File: src/rtl/mem_port_pkg.sv
// Shared types and constants for the RAM bus-master port controller.
package mem_port_pkg;

    localparam int DEF_DATA_W = 32;
    localparam int DEF_ADDR_W = 8;

    typedef enum logic [1:0] {
        IDLE,
        ISSUE_RD,
        CAPTURE,
        ISSUE_WR
    } state_e;

    localparam logic SRC_IF = 1'b0;
    localparam logic SRC_D  = 1'b1;

endpackage

File: src/rtl/mem_port_arb.sv
// Fixed-priority grant logic; data requests always win over fetch.
module mem_port_arb
    import mem_port_pkg::*;
(
    input  logic idle,
    input  logic if_req,
    input  logic d_req,
    output logic if_gnt,
    output logic d_gnt,
    output logic src
);

    always_comb begin
        d_gnt  = idle & d_req;
        if_gnt = idle & if_req & ~d_req;
        src    = d_req ? SRC_D : SRC_IF;
    end

endmodule

File: src/rtl/mem_port_ctrl.sv
// Bus-master controller for the single-port synchronous RAM:
// arbitrates fetch/data requests and absorbs the one-edge read latency.
module mem_port_ctrl
    import mem_port_pkg::*;
#(
    parameter int DATA_W = DEF_DATA_W,
    parameter int ADDR_W = DEF_ADDR_W
) (
    input  logic              clk,
    input  logic              rst_n,
    input  logic              if_req,
    input  logic [ADDR_W-1:0] if_addr,
    output logic              if_gnt,
    output logic              if_rvalid,
    output logic [DATA_W-1:0] if_rdata,
    input  logic              d_req,
    input  logic              d_we,
    input  logic [ADDR_W-1:0] d_addr,
    input  logic [DATA_W-1:0] d_wdata,
    output logic              d_gnt,
    output logic              d_rvalid,
    output logic [DATA_W-1:0] d_rdata,
    output logic              d_wack,
    output logic              busy,
    output logic [ADDR_W-1:0] ram_addr,
    output logic [DATA_W-1:0] ram_wdata,
    output logic              ram_we,
    output logic              ram_re,
    input  logic [DATA_W-1:0] ram_rdata
);

    state_e            state_q, state_d;
    logic              src_q, src_d;
    logic [ADDR_W-1:0] addr_q, addr_d;
    logic [DATA_W-1:0] wdata_q, wdata_d;
    logic              we_q, we_d;
    logic              re_q, re_d;
    logic [DATA_W-1:0] if_rdata_q, if_rdata_d;
    logic [DATA_W-1:0] d_rdata_q, d_rdata_d;
    logic              if_rvalid_q, if_rvalid_d;
    logic              d_rvalid_q, d_rvalid_d;
    logic              d_wack_q, d_wack_d;
    logic              idle;
    logic              arb_src;

    // No grant can be issued while reset is held.
    assign idle = rst_n & (state_q == IDLE);

    mem_port_arb u_arb (
        .idle   (idle),
        .if_req (if_req),
        .d_req  (d_req),
        .if_gnt (if_gnt),
        .d_gnt  (d_gnt),
        .src    (arb_src)
    );

    always_comb begin
        state_d     = state_q;
        src_d       = src_q;
        addr_d      = addr_q;
        wdata_d     = wdata_q;
        we_d        = 1'b0;
        re_d        = 1'b0;
        if_rdata_d  = if_rdata_q;
        d_rdata_d   = d_rdata_q;
        if_rvalid_d = 1'b0;
        d_rvalid_d  = 1'b0;
        d_wack_d    = 1'b0;
        unique case (state_q)
            IDLE: begin
                if (d_gnt && d_we) begin
                    addr_d  = d_addr;
                    wdata_d = d_wdata;
                    src_d   = arb_src;
                    we_d    = 1'b1;
                    state_d = ISSUE_WR;
                end else if (d_gnt || if_gnt) begin
                    addr_d  = d_gnt ? d_addr : if_addr;
                    src_d   = arb_src;
                    re_d    = 1'b1;
                    state_d = ISSUE_RD;
                end
            end
            ISSUE_RD: state_d = CAPTURE;
            CAPTURE: begin
                state_d = IDLE;
                if (src_q == SRC_D) begin
                    d_rdata_d  = ram_rdata;
                    d_rvalid_d = 1'b1;
                end else begin
                    if_rdata_d  = ram_rdata;
                    if_rvalid_d = 1'b1;
                end
            end
            ISSUE_WR: begin
                state_d  = IDLE;
                d_wack_d = 1'b1;
            end
            default: state_d = IDLE;
        endcase
    end

    always_ff @(posedge clk or negedge rst_n) begin
        if (!rst_n) begin
            state_q     <= IDLE;
            src_q       <= SRC_IF;
            addr_q      <= '0;
            wdata_q     <= '0;
            we_q        <= 1'b0;
            re_q        <= 1'b0;
            if_rdata_q  <= '0;
            d_rdata_q   <= '0;
            if_rvalid_q <= 1'b0;
            d_rvalid_q  <= 1'b0;
            d_wack_q    <= 1'b0;
        end else begin
            state_q     <= state_d;
            src_q       <= src_d;
            addr_q      <= addr_d;
            wdata_q     <= wdata_d;
            we_q        <= we_d;
            re_q        <= re_d;
            if_rdata_q  <= if_rdata_d;
            d_rdata_q   <= d_rdata_d;
            if_rvalid_q <= if_rvalid_d;
            d_rvalid_q  <= d_rvalid_d;
            d_wack_q    <= d_wack_d;
        end
    end

    assign busy      = (state_q != IDLE);
    assign ram_addr  = addr_q;
    assign ram_wdata = wdata_q;
    assign ram_we    = we_q;
    assign ram_re    = re_q;
    assign if_rdata  = if_rdata_q;
    assign d_rdata   = d_rdata_q;
    assign if_rvalid = if_rvalid_q;
    assign d_rvalid  = d_rvalid_q;
    assign d_wack    = d_wack_q;

endmodule

File: config.mk
export PLATFORM = asap7
export DESIGN_NAME = mem_port_ctrl
export DESIGN_NICKNAME = d
export VERILOG_FILES = /design/src/rtl/mem_port_pkg.sv /design/src/rtl/mem_port_arb.sv /design/src/rtl/mem_port_ctrl.sv
export SDC_FILE = /design/constraint.sdc
export NUM_CORES = 1
export LEC_CHECK = 0
export BUFFER_PORTS_ARGS = -buffer_cell BUFx2_ASAP7_75t_R
export CELL_PAD_IN_SITES_DETAIL_PLACEMENT = 0
export CELL_PAD_IN_SITES_GLOBAL_PLACEMENT = 1
export CORE_ASPECT_RATIO = 1.75
export CORE_MARGIN = 1
export CORE_UTILIZATION = 41
export CORNER = TC
export CTS_BUF_LIST = BUFx4_ASAP7_75t_R BUFx8_ASAP7_75t_R
export CTS_CLUSTER_SIZE = 16
export DETAILED_ROUTE_END_ITERATION = 12
export PLACE_DENSITY_LB_ADDON = 0.1
export SLEW_MARGIN = 20
export SYNTH_ARGS = -nofsm -noshare
export SYNTH_HDL_FRONTEND = slang
export SYNTH_SLANG_ARGS = --single-unit
File: constraint.sdc
# times in ps, capacitances in fF
create_clock -name clk -period 250 [get_ports clk]
set_input_delay 37.5 -clock clk [delete_from_list [all_inputs] [get_ports clk]]
set_output_delay 37.5 -clock clk [all_outputs]
set_load 5 [all_outputs]
==> reports/qor.txt, run 1 <==
Core area - 176 um2
Vias in the first global route - 5,806
Failing checks - negative setup slack
Max cap viols - 0
Filler cells - 1,020
GRT Overall Usage - 9.63%
Worst setup path start - state_q[1]$_DFFE_PN0P_
Row cnt - 65
Layout Cells excl Fill - 1,024
Die Y - 19.6 um
Wire length on M2 - 654 um
DRT antenna net count - 0
Design area - 108 um2
Fmax - 3.64 GHz
Hold WC Path Type - primary input to flip-flop
Peak supply drop - 6.57 mV
WL M3 - 1.06 mm
Largest net degree at the start of global routing - 73
H-tree depth - 3
Placed cell count - 916
Clk sink count - 112
CP Data Arrival Time - 238 ps
Final hold violations - 0
GR M4 Demand/Resource - 3.13%
DRT iter0 DRCs - 158
M3 usage - 20.9%
Clock slew at reported path FFs - 33 ps
Ys Warns - 1
Die X - 12.1 um
Buffers on Ports - 196
Worst Setup Start Kind - flip-flop
Clk_skew - 6.38 ps
Reg2Reg Depth - 7
Clk Latency, worst-skew pair - 69 ps
Status - finished, violations left
Worst R2R End - ram_wdata[9]$_DFFE_PN0P_
Final HPWL DP - 1.39 mm
Crit path kind - flip-flop to primary output
Leakage - 83.4 nW
FF-to-FF Start - state_q[0]$_DFFE_PN0P_
DRC violations left - 0
Slew Limit Fails - 0
RSZ-0062 raised after global routing - true
Syn Area/Cell - 0.147 um2
Hold Slack - 0.891 ps
Root buf cell - BUFx4
Final period util - 110%
Post-DR vias/cell - 6.01
ANT cells - 0
1st-pass router iterations - 4
P per Cell Area - 21,700 nW/um2
Netlist cell types - 21
Dpl cell area - 95.1 um2
Worst Setup Slack, final - -25.1 ps
Worst-path fanout max - 4
Initial Utilization - 41.4%
TritonCTS buffer count - 9
Syn Std Cell Area - 72.9 um2
Die area - 237 um2
Post-synthesis sequential area ratio - 58.2%
GPL Wtd Cong - 0.563
Worst path required time - 213 ps
Slew margin rel. - 24.9%
Mapped Cells - 495
Worst Setup EP - if_gnt
# nets final - 974
Global-route wire length before repair - 2.94 mm
R2R setup slack - -3 ps
Routed len/inst - 1.95 um
Clock Path Buffers - 2
Seq cells post-synth - 112
Grt peak-use layer - M3
Total length of routed wires - 2.00 mm
M2 Track Usage GR - 19.3%
I/O pin total - 197
M4 routed WL - 187 um
Vias - 6,158
Dpl ws - 14.2 ps
Slew @ Worst Pin - 240 ps
Area Growth Syn to Fin - 48.3%
Gr ovfl total - 0
Crit end category - primary output
Setup-failing EPs final - 13
CTS tree - done
Crit path time final - 275 ps
Share of cells above drive strength 1 - 45.5%
worst min path at each step:
stage / cells past startpoint / from / end
floorplan: 0 / rst_n / d_rdata[0]$_DFFE_PN0P_
global placement: 1 / rst_n / ram_addr[2]$_DFFE_PN0P_
detailed placement: 1 / rst_n / ram_addr[2]$_DFFE_PN0P_
CTS: 3 / d_wdata[13] / ram_wdata[13]$_DFFE_PN0P_
global route: 3 / ram_rdata[8] / if_rdata[8]$_DFFE_PN0P_
finish: 3 / ram_rdata[8] / if_rdata[8]$_DFFE_PN0P_
layout make-up:
type | instances | area, um2 | area share, %
tie cells | 112 | 4.90 | 4.53
clock buffers | 11 | 1.20 | 1.11
inverters | 116 | 5.16 | 4.77
flip-flops and latches | 112 | 42.5 | 39.3
repair buffers | 308 | 25.9 | 23.9
well taps | 130 | 3.79 | 3.51
multi-input cells | 230 | 24.3 | 22.5
clock inverters | 5 | 0.496 | 0.458
synthesized netlist by cell type, drive strengths merged:
cell type | number | share of area [%]
INV | 116 | 7.0
DFFASRHQN | 112 | 58
AO21 | 65 | 7.8
OR4 | 40 | 5.6
BUF | 36 | 4.1
OA21 | 34 | 4.8
AND2 | 33 | 4.0
AND4 | 32 | 4.5
OR3 | 9 | 1.1
OA211 | 8 | 1.3
AND3 | 3 | 0.38
NAND2 | 2 | 0.24
AND5 | 1 | 0.40
NAND3 | 1 | 0.40
NOR2 | 1 | 0.12
OR2 | 1 | 0.12
TIEHI | 1 | 0.060
cells in the final DEF, fill, tap and decap left out:
cell type	netlist	final
AND3x4	0	2
OR4x1	40	40
AND5x2	1	1
INVx5	0	4
AND2x2	33	4
BUFx4f	0	3
OA211x2	8	8
AND4x1	32	32
DFFASRHQNx1	112	112
NAND3x2	1	1
OR3x1	9	9
AND2x4	0	29
BUFx6f	4	16
OR2x2	1	1
OA21x2	34	34
AO21x1	65	65
BUFx2	25	257
NOR2x1	1	1
NAND2x2	0	1
INVx1	115	114
BUFx4	0	11
BUFx12f	0	8
NAND2x1	2	1
BUFx3	7	21
INVx6	0	1
INVx4	0	1
INVx2	1	1
TIEHIx1	1	112
BUFx10	0	2
AND3x1	2	1
BUFx8	0	1
cell families after synthesis:
group | share of synthesized area (%)
buf+inv | 11.1
simple gates | 16.8
other cells | 0.0600
flops | 58.2
compound gates | 13.8
repair_timing:
action	CTS	global route
hold buffers	26	39
setup buffers	10	7
gates resized for setup	20	71
cloned	1	9
endpoints found under the setup margin	3	101
pin swaps	1	14
hold endpoints to repair	26	39
per-stage QoR:
| step | utilization (%) | setup TNS (ps) | power, mW |
|---|---|---|---|
| 2_1_floorplan | - | 0 | 1.68 |
| 3_3_place_gp | 53.9 | 0 | 2.01 |
| 3_5_place_dp | 53.9 | 0 | 2.02 |
| 4_1_cts | 57.0 | -51.3 | 2.32 |
| 5_1_grt | 61.4 | -261 | 2.42 |
| 6_report | 61.4 | -65.4 | 2.34 |
report_power, final:
| part | switching (mW) | internal (mW) |
|---|---|---|
| Combinational | 0.753 | 0.462 |
| Sequential | 0.0604 | 0.790 |
| Clock | 0.178 | 0.0981 |
| Total | 0.992 | 1.35 |
routing by layer:
metal | up-vias | part of all wire (%)
M7 | - | 0
M5 | 0 | 4.8
M1 | 2285 | -
M2 | 3323 | 33
M3 | 444 | 53
M6 | 0 | 0
M4 | 106 | 9.3
flip-flops by register name (all words and copies together), names as in the netlist, 2 cells and up:
| register | cells |
|---|---|
| d_rdata | 32 |
| if_rdata | 32 |
| ram_wdata | 32 |
| ram_addr | 8 |
| state_q | 2 |
worst max-delay path: stages, from the launching register on:
cell	delay [ps]
DFFASRHQNx1	66
BUFx3	23
AND3x4	29
AND3x1	26
BUFx3	24
No activity file was read; power rests on OpenSTA's default activity.
==> inputs of run 2 (changes only) <==
--- a/config.mk
+++ b/config.mk
@@ -6,16 +6,15 @@
 export NUM_CORES = 1
 export LEC_CHECK = 0
 export BUFFER_PORTS_ARGS = -buffer_cell BUFx2_ASAP7_75t_R
-export CELL_PAD_IN_SITES_DETAIL_PLACEMENT = 0
-export CELL_PAD_IN_SITES_GLOBAL_PLACEMENT = 1
 export CORE_ASPECT_RATIO = 1.75
 export CORE_MARGIN = 1
-export CORE_UTILIZATION = 41
+export CORE_UTILIZATION = 53
 export CORNER = TC
 export CTS_BUF_LIST = BUFx4_ASAP7_75t_R BUFx8_ASAP7_75t_R
 export CTS_CLUSTER_SIZE = 16
 export DETAILED_ROUTE_END_ITERATION = 12
-export PLACE_DENSITY_LB_ADDON = 0.1
+export PLACE_DENSITY = 0.84
+export SKIP_CTS_REPAIR_TIMING = 1
 export SLEW_MARGIN = 20
 export SYNTH_ARGS = -nofsm -noshare
 export SYNTH_HDL_FRONTEND = slang
==> reports/qor.txt, run 2 (synthesis results as in run 1) <==
Peak supply drop - 9.07 mV (was 6.57 mV)
M4 routed WL - 181 um (was 187 um)
Die X - 10.9 um (was 12.1 um)
Design area - 101 um2 (was 108 um2)
Fmax - 3.46 GHz (was 3.64 GHz)
Slew margin rel. - 12.4% (was 24.9%)
Clk Latency, worst-skew pair - 67 ps (was 69 ps)
Share of cells above drive strength 1 - 42.9% (was 45.5%)
Final hold violations - 2 (was 0)
Area Growth Syn to Fin - 38.6% (was 48.3%)
Vias in the first global route - 5,588 (was 5,806)
Hold WC Path Type - primary input to asynchronous set/reset pin (was primary input to flip-flop)
Leakage - 68.5 nW (was 83.4 nW)
Largest net degree at the start of global routing - 112 (was 73)
Vias - 6,061 (was 6,158)
Setup-failing EPs final - 3 (was 13)
Wire length on M2 - 526 um (was 654 um)
Gr ovfl total - 0 (unchanged)
1st-pass router iterations - 4 (unchanged)
Worst-path fanout max - 4 (unchanged)
WL M3 - 1.02 mm (was 1.06 mm)
Crit end category - primary output (unchanged)
DRT iter0 DRCs - 165 (was 158)
Final period util - 116% (was 110%)
I/O pin total - 197 (unchanged)
Total length of routed wires - 1.87 mm (was 2.00 mm)
Final Total Pwr - 2.31 mW (was 2.34 mW)
Global-route wire length before repair - 2.75 mm (was 2.94 mm)
Worst Setup Start Kind - flip-flop (unchanged)
Core area - 135 um2 (was 176 um2)
Root buf cell - BUFx4 (unchanged)
Worst Setup Slack, final - -39.2 ps (was -25.1 ps)
Crit path kind - flip-flop to primary output (unchanged)
Clock slew at reported path FFs - 33 ps (about the same)
Clk_skew - 4.63 ps (was 6.38 ps)
Clock Path Buffers - 2 (unchanged)
GPL Wtd Cong - 0.569 (was 0.563)
Dpl ws - 12.4 ps (was 14.2 ps)
# nets final - 938 (was 974)
Buffers on Ports - 196 (unchanged)
H-tree depth - 3 (unchanged)
GRT Overall Usage - 11.2% (was 9.63%)
Status - finished, violations left (unchanged)
Post-DR vias/cell - 6.24 (was 6.01)
Die Y - 17.5 um (was 19.6 um)
Dpl cell area - 94.3 um2 (was 95.1 um2)
TritonCTS buffer count - 9 (unchanged)
RSZ-0062 raised after global routing - true (unchanged)
Worst path required time - 213 ps (about the same)
Die area - 190 um2 (was 237 um2)
Slew @ Worst Pin - 280 ps (was 240 ps)
Failing checks - negative hold slack, negative setup slack (was negative setup slack)
Highest routed layer - M5 (unchanged)
Filler cells - 652 (was 1,020)
Storage cell area - 42.5 um2 (unchanged)
Row cnt - 57 (was 65)
Routed len/inst - 1.93 um (was 1.95 um)
P per Cell Area - 22,800 nW/um2 (was 21,700 nW/um2)
CP Data Arrival Time - 252 ps (was 238 ps)
CTS tree - done (unchanged)
Most frequent cells in the layout - BUFx2, INVx1, DFFASRHQNx1, TIEHIx1, AO21x1 (unchanged)
DRT antenna net count - 0 (unchanged)
Max cap viols - 0 (unchanged)
Crit path time final - 289 ps (was 275 ps)
Commonest non-fill, non-tap cell in the layout - BUFx2 (unchanged)
Multi-input logic area - 22.4 um2 (was 24.3 um2)
DRC violations left - 0 (unchanged)
Initial Utilization - 53.8% (was 41.4%)
Hold Slack - -3.10 ps (was 0.891 ps)
ANT cells - 0 (unchanged)
Final HPWL DP - 1.35 mm (was 1.39 mm)
Clk sink count - 112 (unchanged)
Slew Limit Fails - 0 (unchanged)
run 2: cell types whose count changed in the layout (fill, tap and decap cells not counted), moves of 8 or more:
| cell | before | now |
|---|---|---|
| AND2x2 | 4 | 33 |
| AND2x4 | 29 | 0 |
| BUFx2 | 257 | 247 |
| BUFx6f | 16 | 7 |
| BUFx12f | 8 | 0 |
run 2: power breakdown:
| part | switching [mW] | internal (mW) |
|---|---|---|
| Clock | 0.188 | 0.0948 |
| Sequential | 0.0646 | 0.790 |
| Combinational | 0.741 | 0.429 |
| Total | 0.994 | 1.31 |
run 2: cell type report:
type | instances | area share (%)
clock inverter | 6 | 1.04
clock buffer | 10 | 1.08
timing repair buffer | 272 | 20.5
inverter | 116 | 5.04
multi-input combinational | 230 | 22.2
tie | 112 | 4.85
tap | 114 | 3.29
sequential | 112 | 42.0
run 2: stage by stage:
stage	TNS (ps)	util, %	instances
3_5_place_dp	0	69.6	898
2_1_floorplan	0	-	606
5_1_grt	-133	74.6	972
4_1_cts	-150	71.2	914
3_3_place_gp	0	69.6	898
6_report	-105	74.6	972
run 2: metal layers:
layer	track usage (%)	up-vias
M1	-	2213
M2	20.2	3147
M4	3.50	150
M5	6.14	0
M7	0	-
M6	0	0
M3	25.2	551
run 2: final timing paths:
kind / slack, ps / cells past startpoint / end / start
min in group clk: 1 / 3 / if_rdata[24]$_DFFE_PN0P_ / ram_rdata[24]
max in group asynchronous: 155 / 2 / ram_wdata[14]$_DFFE_PN0P_ / rst_n
max: -39 / 4 / if_gnt / state_q[1]$_DFFE_PN0P_
min reg2reg: 68 / 2 / if_rdata[16]$_DFFE_PN0P_ / if_rdata[16]$_DFFE_PN0P_
max reg2reg: 2 / 5 / ram_wdata[16]$_DFFE_PN0P_ / state_q[0]$_DFFE_PN0P_
min: -3 / 2 / if_rdata[2]$_DFFE_PN0P_ / rst_n
run 2: worst max-delay path: stages, from the launching register on:
cell         delay, ps
DFFASRHQNx1         77
BUFx3               29
AND3x4              27
AND3x1              26
BUFx3               24
